==> src/rtl/fifo_rd_framer_if.sv <==
// Pop-side FIFO and downstream valid/ready stream signals of the read framer.
// master = the framer, slave = FIFO plus downstream consumer.
interface fifo_rd_framer_if #(
  parameter int DATA_WIDTH = 8
);
  logic                  fifo_rd_en;
  logic [DATA_WIDTH-1:0] fifo_rd_data;
  logic                  fifo_empty;
  logic                  m_valid;
  logic                  m_ready;
  logic [DATA_WIDTH-1:0] m_data;
  logic                  m_last;

  modport master (
    output fifo_rd_en, m_valid, m_data, m_last,
    input  fifo_rd_data, fifo_empty, m_ready
  );

  modport slave (
    input  fifo_rd_en, m_valid, m_data, m_last,
    output fifo_rd_data, fifo_empty, m_ready
  );
endinterface

==> src/rtl/fifo_rd_framer.sv <==
// Drains a 1-cycle-latency FIFO pop port into a framed valid/ready stream through
// a 3-entry prefetch buffer; m_ready never reaches fifo_rd_en combinationally.
module fifo_rd_framer #(
  parameter int DATA_WIDTH = 8,
  parameter int FRAME_LEN  = 16,
  parameter int FCNT_WIDTH = 16
) (
  input  logic                  clk,
  input  logic                  rst_n,
  fifo_rd_framer_if.master      bus,
  output logic [FCNT_WIDTH-1:0] frame_cnt,
  output logic [1:0]            buf_occ
);

  localparam int IDX_W = (FRAME_LEN > 1) ? $clog2(FRAME_LEN) : 1;
  localparam logic [IDX_W-1:0] LAST_IDX = IDX_W'(FRAME_LEN - 1);

  typedef logic [DATA_WIDTH-1:0] word_t;

  word_t                 buf_q [3];
  word_t                 buf_d [3];
  logic [1:0]            head_q, head_d;
  logic [1:0]            tail_q, tail_d;
  logic [1:0]            occ_q, occ_d;
  logic                  inflight_q, inflight_d;
  logic                  run_q, run_d;
  logic [IDX_W-1:0]      word_idx_q, word_idx_d;
  logic [FCNT_WIDTH-1:0] frame_cnt_q, frame_cnt_d;

  logic pop;
  logic valid;
  logic last;
  logic accept;

  function automatic logic [1:0] ptr_inc(input logic [1:0] p);
    return (p == 2'd2) ? 2'd0 : p + 2'd1;
  endfunction

  // Credit rule: buffered plus in-flight words never exceed the 3 slots.
  always_comb begin
    pop    = run_q & ~bus.fifo_empty & (({1'b0, occ_q} + {2'b00, inflight_q}) <= 3'd2);
    valid  = (occ_q != 2'd0);
    last   = valid & (word_idx_q == LAST_IDX);
    accept = valid & bus.m_ready;
  end

  // NOTE: combinational blocks use blocking '=' with defaults first; only the state register uses '<='.
  always_comb begin
    buf_d       = buf_q;
    head_d      = head_q;
    tail_d      = tail_q;
    occ_d       = occ_q + {1'b0, inflight_q} - {1'b0, accept};
    inflight_d  = pop;
    run_d       = 1'b1;
    word_idx_d  = word_idx_q;
    frame_cnt_d = frame_cnt_q;

    if (inflight_q) begin
      buf_d[tail_q] = bus.fifo_rd_data;
      tail_d        = ptr_inc(tail_q);
    end

    if (accept) begin
      head_d = ptr_inc(head_q);
      if (last) begin
        word_idx_d  = '0;
        frame_cnt_d = frame_cnt_q + FCNT_WIDTH'(1);
      end else begin
        word_idx_d  = word_idx_q + IDX_W'(1);
      end
    end
  end

  // NOTE: the buffer storage is reset too, so m_data reads 0 out of reset instead of X.
  always_ff @(posedge clk or negedge rst_n) begin
    if (!rst_n) begin
      for (int i = 0; i < 3; i++) buf_q[i] <= '0;
      head_q      <= '0;
      tail_q      <= '0;
      occ_q       <= '0;
      inflight_q  <= 1'b0;
      run_q       <= 1'b0;
      word_idx_q  <= '0;
      frame_cnt_q <= '0;
    end else begin
      buf_q       <= buf_d;
      head_q      <= head_d;
      tail_q      <= tail_d;
      occ_q       <= occ_d;
      inflight_q  <= inflight_d;
      run_q       <= run_d;
      word_idx_q  <= word_idx_d;
      frame_cnt_q <= frame_cnt_d;
    end
  end

  assign bus.fifo_rd_en = pop;
  assign bus.m_valid    = valid;
  assign bus.m_data     = buf_q[head_q];
  assign bus.m_last     = last;
  assign frame_cnt      = frame_cnt_q;
  assign buf_occ        = occ_q;

endmodule

==> src/flat_wrapper.sv <==
// flat-port wrapper written by rule: the top's interface ports become plain ports
module fifo_rd_framer_flat 
#(
  parameter int DATA_WIDTH = 8,
  parameter int FRAME_LEN  = 16,
  parameter int FCNT_WIDTH = 16
)
  (clk, rst_n, frame_cnt, buf_occ, bus_fifo_rd_en, bus_m_valid, bus_m_data, bus_m_last, bus_fifo_rd_data, bus_fifo_empty, bus_m_ready);
  fifo_rd_framer_if #(.DATA_WIDTH(DATA_WIDTH)) bus_i ();
  input  logic clk;
  input  logic rst_n;
  output logic [FCNT_WIDTH-1:0] frame_cnt;
  output logic [1:0] buf_occ;
  output wire logic [$bits(bus_i.fifo_rd_en)-1:0] bus_fifo_rd_en;
  output wire logic [$bits(bus_i.m_valid)-1:0] bus_m_valid;
  output wire logic [$bits(bus_i.m_data)-1:0] bus_m_data;
  output wire logic [$bits(bus_i.m_last)-1:0] bus_m_last;
  input wire logic [$bits(bus_i.fifo_rd_data)-1:0] bus_fifo_rd_data;
  input wire logic [$bits(bus_i.fifo_empty)-1:0] bus_fifo_empty;
  input wire logic [$bits(bus_i.m_ready)-1:0] bus_m_ready;
  assign bus_fifo_rd_en = bus_i.fifo_rd_en;
  assign bus_m_valid = bus_i.m_valid;
  assign bus_m_data = bus_i.m_data;
  assign bus_m_last = bus_i.m_last;
  assign bus_i.fifo_rd_data = bus_fifo_rd_data;
  assign bus_i.fifo_empty = bus_fifo_empty;
  assign bus_i.m_ready = bus_m_ready;
  fifo_rd_framer #(.DATA_WIDTH(DATA_WIDTH), .FRAME_LEN(FRAME_LEN), .FCNT_WIDTH(FCNT_WIDTH)) u_core (.clk(clk), .rst_n(rst_n), .bus(bus_i), .frame_cnt(frame_cnt), .buf_occ(buf_occ));
endmodule
==> config.mk <==
export PLATFORM = asap7
export DESIGN_NAME = fifo_rd_framer_flat
export DESIGN_NICKNAME = d
export VERILOG_FILES = /design/src/rtl/fifo_rd_framer_if.sv /design/src/rtl/fifo_rd_framer.sv /design/src/flat_wrapper.sv
export SDC_FILE = /design/constraint.sdc
export NUM_CORES = 1
export LEC_CHECK = 0
export ABC_AREA = 1
export BUFFER_PORTS_ARGS = -buffer_cell BUFx2_ASAP7_75t_R
export CORE_MARGIN = 1
export CORE_UTILIZATION = 53
export CORNER = TC
export CTS_CLUSTER_SIZE = 10
export DETAILED_ROUTE_END_ITERATION = 7
export GPL_TIMING_DRIVEN = 0
export PLACE_DENSITY_LB_ADDON = 0.25
export SLEW_MARGIN = 20
export SYNTH_ARGS = -nofsm -noshare
export SYNTH_HDL_FRONTEND = slang
export SYNTH_SLANG_ARGS = --single-unit
==> constraint.sdc <==
# times in ps, capacitances in fF
create_clock -name clk -period 230 [get_ports clk]
set_clock_uncertainty 5 [all_clocks]
set_input_delay 69 -clock clk [delete_from_list [all_inputs] [get_ports clk]]
set_output_delay 69 -clock clk [all_outputs]
set_load 5 [all_outputs]
==> impl_metrics.tcl, run 1 <==
set metrics [dict create \
    critPathMaxFanout 5 \
    outcome "complete, but fails checks" \
    synth_top_area_share 0.461 \
    synthFlopType "DFFASRHQNx1" \
    yosys_warnings 1 \
    cts_hold_buf 0 \
    drc 0 \
    relSlewSlack 0.258 \
    final_util 0.797 \
    synth_cell_types 28 \
    slowest_delay_ps 75 \
    grtUsageTotal 0.0879 \
    n_antenna_cell 0 \
    dieArea_um2 121 \
    num_vias 3243 \
    p_leak_nw 51.8 \
    synth_area_leaders "DFFASRHQNx1 (46%), NOR2x1 (13%), AO21x1 (5.7%)" \
    fin_crit_ps 329 \
    drt_iter0_drc 56 \
    synthCells 305 \
    max_slew.worst_pin.slew_ps 237 \
    ctsHtreeMaxLevel 2 \
    p_int_uw 871 \
    ys_ff_latch 52 \
    clockRootBuffer "BUFx2" \
    wl_per_cell_um 1.65 \
    pwr-share-comb 0.614 \
    clk_pin_slew_ps 51 \
    crit_chain "INVx3 -> BUFx6f -> AND3x1 -> AO221x2 -> BUFx6f" \
    switching_share 0.417 \
    rsz0062_at_grt "yes" \
    cts_tree "built" \
    period_share 1.43 \
    synthesis.area_um2 42.7 \
    holdWs_ps 4.69 \
    die_x_um 11.0 \
    ys_top_cells_by_count "NOR2x1 (63), DFFASRHQNx1 (52), INVx1 (49)" \
    numCtsBuffers 5 \
    core_area_um2 77.0 \
    cp.arrival_ps 255 \
    grt_max_degree 53 \
    grt_pass1_vias 3018 \
    portBuffers 40 \
    drive_gt1_frac 0.427 \
    path_class "reg2out" \
    async_reset_ff_frac 1.00 \
    clock_latency_ps 61 \
    end_kind "output port" \
    firstDrtPassIters 4 \
    clock_path_buffers 2 \
    peakVddDrop_mv 9.43 \
    rows 32 \
    fin_nets 491 \
    ioPinCount 41 \
    cp_slowest_cell "DFFASRHQNx1" \
    synth.avg_cell_area_um2 0.140 \
    drt_wl_total_um 900 \
    grt_overflow_total 0 \
    failed_checks "negative setup slack" \
    via_per_inst 5.96 \
    hold_class "in2reg" \
    clkPwrFrac 0.083 \
    yosys.area.top_type "DFFASRHQNx1" \
    die_h_um 11.0 \
    cp_common_cell "BUFx6f" \
    power_density_mw_per_mm2 24400 \
    dp_hpwl_um 523 \
    p_seq_frac 0.303 \
    drv_cap 0 \
    required_ps 156 \
    finalMaxSlewViolations 0 \
    grt_pass1_wl_mm 1.40 \
    ant_nets 0 \
    finalSetupViolations 53 \
    hold_viol_final 0 \
    gp_congestion 0.557 \
    syn2layout_area_growth_pct 43.5 \
    fin_ws_ps -98.9 \
    max_freq_mhz 3040 \
    setup.worst_path.start_class "register" \
    ys_seq_area_frac 0.461 \
    initial_core_util 0.555 \
    netSwitchingPower_uw 624 \
    cts_sinks 52 \
    synth_most_common_cell "NOR2x1" \
]
cell type report:
class	instances	area, µm²
multi-input combinational	193	21.9
sequential	52	19.7
fill	349	15.7
timing repair buffer	116	11.5
inverter	51	2.43
tie	53	2.32
tap	64	1.87
buffer	7	0.933
clock buffer	5	0.365
clock inverter	3	0.277
what timing repair did:
item                                    4_1_cts  5_1_grt
cloned                                        3        0
endpoints found under the hold margin         0        0
setup buffers                                49       29
pin swaps                                    16       23
gates resized for setup                      87       23
endpoints found under the setup margin       73       61
power by group through the flow:
stage | combinational (mW) | sequential, mW | clock, mW
floorplan | 0.494 | 0.474 | 0
global placement | 0.598 | 0.483 | 0
finish | 0.918 | 0.453 | 0.124
global route | 0.951 | 0.459 | 0.132
CTS | 0.854 | 0.451 | 0.124
detailed placement | 0.602 | 0.485 | 0
worst max-delay path, delay by kind of cell (launching register included):
family	cells	cell delay, ps
DFF	1	75
buffers and inverters	3	65
and+or+nand+nor	1	15
AOI/OAI and AO/OA	1	37
per-layer routing:
layer / track usage / vias up / wire length (µm)
M1: - / 1231 / -
M2: 0.200 / 1767 / 307
M3: 0.181 / 214 / 469
M4: 0.0235 / 31 / 95
M5: 0.0240 / 0 / 28
M6: 0 / 0 / 0
M7: 0 / - / 0
placed cells by master, fill, tap and decap left out:
| cell type | count |
|---|---|
| BUFx3 | 80 |
| TIEHIx1 | 53 |
| DFFASRHQNx1 | 52 |
| NOR2x1 | 51 |
| INVx1 | 44 |
| BUFx6f | 30 |
| AO21x1 | 28 |
| NAND2x1 | 21 |
| BUFx2 | 16 |
| NOR2x2 | 14 |
| AND2x2 | 12 |
| AND3x1 | 11 |
| NAND2x2 | 10 |
| AOI21x1 | 9 |
| XOR2x2 | 9 |
| AO221x2 | 8 |
| NOR3x2 | 7 |
| INVx3 | 4 |
| OA21x2 | 4 |
| INVx2 | 3 |
| INVx6 | 2 |
| BUFx4f | 2 |
| XNOR2x2 | 1 |
| AOI211x1 | 1 |
| AND2x4 | 1 |
| NAND3x2 | 1 |
| NOR3x1 | 1 |
| XOR2x1 | 1 |
| OR3x1 | 1 |
| AOI22x1 | 1 |
| OAI21x1 | 1 |
| INVx4 | 1 |
per-stage QoR:
step / total power, mW / cell area, µm² / cells / worst slack, ps / setup TNS [ps]
floorplan: 0.968 / 45.3 / 357 / -6.66 / -22.1
global placement: 1.08 / 50.1 / 461 / -32.4 / -381
detailed placement: 1.09 / 50.1 / 461 / -34.0 / -421
CTS: 1.43 / 58.0 / 519 / -98.6 / -1447
global route: 1.54 / 61.3 / 544 / -107 / -2011
finish: 1.49 / 61.3 / 544 / -98.9 / -1665
registers in the layout, indices dropped and copies added, names as in the netlist:
name / flops
u_core.buf_q: 24
u_core.frame_cnt: 16
u_core.word_idx_q: 4
u_core.buf_occ: 2
u_core.head_q: 2
u_core.tail_q: 2
u_core.inflight_q: 1
u_core.run_q: 1
final timing paths:
path / start / to / slack (ps) / cells after the start
setup / recovery: u_core.head_q[1]$_DFFE_PN0P_ / bus_m_data[1] / -99 / 5
min in group asynchronous: rst_n / u_core.word_idx_q[3]$_DFFE_PN0P_ / 40 / 1
max in group asynchronous: rst_n / u_core.buf_q[8]$_DFFE_PN0P_ / 128 / 1
hold / removal: bus_fifo_empty / u_core.inflight_q$_DFF_PN0_ / 5 / 2
hold reg to reg: u_core.run_q$_DFF_PN0_ / u_core.inflight_q$_DFF_PN0_ / 46 / 1
setup reg to reg: u_core.word_idx_q[1]$_DFFE_PN0P_ / u_core.frame_cnt[8]$_DFFE_PN0P_ / -22 / 6
kinds of logic (layout without fill, tap and decap cells):
kind of cell,after synthesis,count (layout),synth area share
DFF,52,52,0.461
and+or+nand+nor,129,130,0.289
AOI/OAI and AO/OA,52,52,0.129
xor gates and xnor gates,11,11,0.0416
other,1,53,0.00102
buffers and inverters,60,182,0.0778
(Power assumes the default switching activity.)
==> run 2: changes to the inputs <==
CORE_UTILIZATION = 30   (was 53)
==> run 2 against run 1 <==
Against the previous run:
- the run still ends with negative setup slack unresolved
- critical path depth is the same
- non-clock buffer count shrank 17
- hold slack gained 9.5 ps
- via count shrank 6.9%
- first-iteration DRC count grew 13%
- combinational power shrank 7.5%
- routed wire length shrank 6.1%
- maximum frequency grew 0.59%
- power shrank 2.3%
- cell count grew 0.92%
- setup slack gained 1.9 ps
- critical endpoint is now bus_m_data[5]
- largest cell class unchanged
==> impl_metrics.tcl, run 2 (same netlist as run 1, synthesis figures left out) <==
set metrics [dict create \
    relSlewSlack 0.817 \
    portBuffers 40 \
    rsz0062_at_grt "yes" \
    die_x_um 13.9 \
    tns_ps -1486 \
    die_h_um 13.9 \
    drive_gt1_frac 0.384 \
    ant_nets 0 \
    initial_core_util 0.310 \
    drc 0 \
    required_ps 156 \
    cts_sinks 52 \
    cp.arrival_ps 253 \
    max_freq_mhz 3060 \
    finalMaxSlewViolations 0 \
    critPathMaxFanout 5 \
    clk_pin_slew_ps 32 \
    grt_overflow_total 0 \
    fin_ws_ps -97.0 \
    setup.worst_path.start_class "register" \
    failed_checks "negative setup slack" \
    drt_iter0_drc 63 \
    power_density_mw_per_mm2 24200 \
    firstDrtPassIters 3 \
    grtUsageTotal 0.0576 \
    largest-register "u_core.buf_q" \
    cts_tree "built" \
    clock_path_buffers 2 \
    core_area_um2 138 \
    fillCellCount 723 \
    wl_m2_um 337 \
    hold_viol_final 0 \
    grt_max_degree 53 \
    outcome "complete, but fails checks" \
    gp_congestion 0.503 \
    ctsHtreeMaxLevel 2 \
    drt_wl_total_um 845 \
    finalSetupViolations 50 \
    dieArea_um2 194 \
    wl_per_cell_um 1.54 \
    wl_m4_um 58 \
    syn2layout_area_growth_pct 41.1 \
    num_vias 3019 \
    period_share 1.42 \
    place_inst 483 \
    max_slew.worst_pin.slew_ps 58.5 \
    wl_m3_um 423 \
    grt_pass1_vias 2934 \
    path_class "reg2out" \
    dp_hpwl_um 580 \
    p_leak_nw 47.7 \
    layout.cells.most_common_list "BUFx3 (68), NOR2x1 (58), TIEHIx1 (53)" \
    mostFrequentLayoutCell "BUFx3" \
    clockRootBuffer "BUFx4" \
    hold_class "in2async" \
    clock_latency_ps 61 \
    fin_cells 549 \
    holdWs_ps 14.2 \
    grt_pass1_wl_mm 1.41 \
    fin_crit_ps 327 \
    ff_latch_area_um2 19.7 \
    peakVddDrop_mv 7.35 \
    final_util 0.437 \
    numCtsBuffers 5 \
    end_kind "output port" \
    drv_cap 0 \
    n_antenna_cell 0 \
    largest_register_ffs 24 \
    ioPinCount 41 \
    rows 43 \
    multi_input_area_um2 21.4 \
    via_per_inst 5.50 \
    fin_nets 474 \
]
==> run 2: changes by cell type in the layout (fill, tap and decap cells not counted), moves of 4 or more <==
cell | previous run | this run
BUFx4 | 0 | 5
NOR2x2 | 14 | 7
BUFx3 | 80 | 68
BUFx2 | 16 | 12
NOR2x1 | 51 | 58
BUFx6f | 30 | 21
==> run 2: repair_timing <==
item	in CTS	in global routing
pin swaps	21	18
hold buffers	0	1
setup endpoints to repair	68	69
gates cloned	3	0
hold endpoints to repair	0	5
setup buffers	45	14
resized for setup	78	13
==> run 2: final timing paths <==
| kind | start | to | slack (ps) | cells after the start |
|---|---|---|---|---|
| setup / recovery | u_core.head_q[1]$_DFFE_PN0P_ | bus_m_data[5] | -97 | 5 |
| hold / removal | rst_n | u_core.frame_cnt[12]$_DFFE_PN0P_ | 14 | 2 |
| setup reg to reg | u_core.word_idx_q[1]$_DFFE_PN0P_ | u_core.frame_cnt[8]$_DFFE_PN0P_ | -27 | 7 |
| hold reg to reg | u_core.run_q$_DFF_PN0_ | u_core.inflight_q$_DFF_PN0_ | 64 | 2 |
| max in group asynchronous | rst_n | u_core.buf_q[6]$_DFFE_PN0P_ | 113 | 4 |
| min in group clk | bus_fifo_rd_data[4] | u_core.buf_q[12]$_DFFE_PN0P_ | 21 | 2 |
==> run 2: layer usage <==
| metal | vias to the layer above | part of all wire | global-route usage |
|---|---|---|---|
| M3 | 131 | 0.50 | 0.120 |
| M4 | 25 | 0.069 | 0.0185 |
| M7 | - | 0 | 0 |
| M1 | 1197 | - | - |
| M2 | 1666 | 0.40 | 0.124 |
| M5 | 0 | 0.030 | 0.0178 |
| M6 | 0 | 0 | 0 |
==> run 2: through the flow <==
stage / total power, mW / setup WS [ps] / instance area (µm²)
floorplan: 0.968 / -6.66 / 45.3
global placement: 1.09 / -34.3 / 50.7
detailed placement: 1.09 / -34.8 / 50.7
CTS: 1.44 / -96.9 / 58.3
global route: 1.52 / -105 / 60.3
finish: 1.46 / -97.0 / 60.3
==> run 2: area by class of cell <==
| cell class | count | area share |
|---|---|---|
| clock buffer | 6 | 0.0119 |
| tie | 53 | 0.0385 |
| timing repair buffer | 100 | 0.166 |
| tap | 86 | 0.0416 |
| buffer | 6 | 0.0131 |
| multi-input combinational | 193 | 0.355 |
| sequential | 52 | 0.327 |
| inverter | 51 | 0.0397 |
| clock inverter | 2 | 0.00677 |
==> run 2: where the power goes <==
part           internal (mW)  leakage (nW)  switching (mW)  total [mW]
registers              0.375          8.73          0.0785       0.453
clock network         0.0633          1.15          0.0946       0.158
logic                  0.427          37.8           0.422       0.849
total                  0.865          47.7           0.595        1.46
==> run 2: critical path: stages, from the launching register on <==
cell	delay [ps]
DFFASRHQNx1	71
INVx3	21
BUFx3	24
AND3x1	16
AO221x2	36
BUFx4f	23
==> run 3: changes to the inputs <==
ABC_AREA = 0   (was 1)
==> run 3 against run 2 <==
Against the previous run:
- the run still ends with negative setup slack unresolved
- sequential power increased by 3%
- clock power decreased by 9%
- first-iteration DRC count decreased by 17%
- combinational power decreased by 11%
- synthesized cell count decreased by 22%
- global-route usage about the same
- cell count decreased by 13%
- largest cell class is now sequential cells
==> impl_metrics.tcl, run 3 <==
set metrics [dict create \
    outcome "complete, but fails checks" \
    failed_checks "negative setup slack" \
    setup.worst_path.start_class "register" \
    grt_pass1_wl_mm 1.23 \
    numCtsBuffers 5 \
    die_h_um 13.1 \
    grt_pass1_vias 2540 \
    synth_cell_types 23 \
    cp_slowest_cell "DFFASRHQNx1" \
    peakVddDrop_mv 13.2 \
    power.total_mw 1.36 \
    fillCellCount 645 \
    slowest_delay_ps 67 \
    relSlewSlack 0.792 \
    initial_core_util 0.308 \
    max_freq_mhz 3120 \
    dp_slack_ps -58.4 \
    dp_hpwl_um 485 \
    via_per_inst 5.59 \
    synthesis.area_um2 36.7 \
    finalSetupViolations 47 \
    ff_latch_area_um2 19.7 \
    rows 40 \
    ys_seq_area_frac 0.538 \
    cts_sinks 52 \
    gp_congestion 0.538 \
    end_kind "output port" \
    r2r_start "u_core.buf_occ[0]$_DFF_PN0_" \
    p_leak_nw 44.5 \
    path_class "reg2out" \
    synthFlopType "DFFASRHQNx1" \
    final_util 0.460 \
    layout.cells.most_common_list "BUFx3 (54), TIEHIx1 (53), DFFASRHQNx1 (52)" \
    critPathMaxFanout 3 \
    synth_top_area_share 0.538 \
    drive_gt1_frac 0.444 \
    cp-endpoint "bus_m_data[1]" \
    hold_viol_final 0 \
    critPathTopFamily "flip-flops" \
    die_x_um 13.1 \
    ff2ff_path_depth 7 \
    clk_pin_slew_ps 27 \
    synthCells 239 \
    mostFrequentLayoutCell "BUFx3" \
    drt_wl_total_um 765 \
    hold_class "in2async" \
    cts_tree "built" \
    multi_input_area_um2 15.0 \
    clock_path_buffers 2 \
    ctsHtreeMaxLevel 2 \
    drv_cap 0 \
    drc 0 \
    async_reset_ff_frac 1.00 \
    n_antenna_cell 0 \
    synth_area_leaders "DFFASRHQNx1 (54%), AO21x1 (6.7%), NOR2x1 (5.2%)" \
    largest-register "u_core.buf_q" \
    power_density_mw_per_mm2 24900 \
    clockRootBuffer "BUFx4" \
    grt_overflow_total 0 \
    synth.avg_cell_area_um2 0.153 \
    syn2layout_area_growth_pct 49.3 \
    clock_latency_ps 58 \
    yosys.area.top_type "DFFASRHQNx1" \
    period_share 1.39 \
    wl_per_cell_um 1.60 \
    dieArea_um2 170 \
    r2r-end "u_core.frame_cnt[6]$_DFFE_PN0P_" \
    yosys_warnings 1 \
    largest_register_ffs 24 \
    path_depth 5 \
    path_buf_inv 2 \
    max_slew.worst_pin.slew_ps 66.7 \
    crit_chain "BUFx3 -> NAND2x1 -> OA211x2 -> AO21x2 -> BUFx6f" \
    num_vias 2678 \
    required_ps 156 \
    grtUsageTotal 0.0572 \
    crit_start "u_core.head_q[1]$_DFFE_PN0P_" \
    core_area_um2 119 \
    cp.arrival_ps 246 \
    ioPinCount 41 \
    portBuffers 40 \
    fin_nets 411 \
    grt_max_degree 53 \
    firstDrtPassIters 3 \
    ys_top_cells_by_count "DFFASRHQNx1 (52), INVx1 (36), AO21x1 (28)" \
    fin_crit_ps 320 \
    rsz0062_at_grt "yes" \
    fin_ws_ps -90.1 \
    finalMaxSlewViolations 0 \
    drt_iter0_drc 52 \
    ys_ff_latch 52 \
    cts_hold_buf 0 \
    synth_most_common_cell "DFFASRHQNx1" \
    holdWs_ps 5.56 \
    r2r_slack_ps -80 \
    ant_nets 0 \
]
run 3: cell types whose count changed after synthesis, moves of 7 or more:
cell	before	now
INVx1	49	36
BUFx2	1	8
OR3x1	1	8
AND2x2	13	6
NOR2x1	63	22
NAND2x1	27	14
OR4x1	0	12
AO221x1	8	0
XNOR2x2	1	11
AOI21x1	9	0
run 3: layout make-up:
| class | count | share of cell area |
|---|---|---|
| Sequential cell | 52 | 0.360 |
| Inverter | 36 | 0.0346 |
| Timing Repair Buffer | 101 | 0.202 |
| Buffer | 9 | 0.0304 |
| Tie cell | 53 | 0.0423 |
| Multi-Input combinational cell | 141 | 0.274 |
| Tap cell | 80 | 0.0426 |
| Clock buffer | 7 | 0.0144 |
run 3: layer usage:
layer,track usage,routed length (µm),up-vias
M3,0.110,365,114
M1,-,-,1038
M7,0,0,-
M2,0.137,312,1507
M6,0,0,0
M5,0.0140,21,0
M4,0.0207,66,19
run 3: cell families after synthesis:
group | Yosys count | share of synthesized area
xor+xnor | 18 | 0.0803
flops | 52 | 0.538
compound gates | 47 | 0.128
simple gates | 76 | 0.190
buf+inv | 45 | 0.0628
other cells | 1 | 0.00119
run 3: through the flow:
stage                     cell area (µm²)  TNS, ps  instances
final                                54.8    -2238        479
after global routing                 54.8    -2576        479
after CTS                            51.1    -2008        457
after detailed placement             44.6    -1324        411
after global placement               44.6    -1313        411
after floorplan                      39.4     -435        291
run 3: how the worst min path moves through the flow:
stage	end	slack (ps)
final	u_core.buf_q[12]$_DFFE_PN0P_	6
after global routing	u_core.buf_q[12]$_DFFE_PN0P_	5
after CTS	u_core.buf_q[9]$_DFFE_PN0P_	24
after detailed placement	u_core.inflight_q$_DFF_PN0_	57
after global placement	u_core.inflight_q$_DFF_PN0_	57
after floorplan	u_core.buf_occ[0]$_DFF_PN0_	43
run 3: power breakdown:
part | leakage [nW] | internal (mW) | total (mW) | switching [mW]
registers | 9.02 | 0.391 | 0.467 | 0.0753
clock network | 0.972 | 0.0622 | 0.143 | 0.0810
logic | 34.5 | 0.415 | 0.753 | 0.338
run 3: what timing repair did:
action | 4_1_cts | 5_1_grt
cloned | 1 | 0
setup endpoints to repair | 70 | 74
pin swaps | 16 | 13
gates resized for setup | 86 | 24
setup buffers | 38 | 21
run 3: worst reg2reg max path, stage by stage, from the launching register on:
cell and delay, ps:
DFFASRHQNx1 77, BUFx3 30, AO211x2 25, BUFx3 19, OR4x1 50, BUFx6f 28, OR3x1 31, XNOR2x2 30
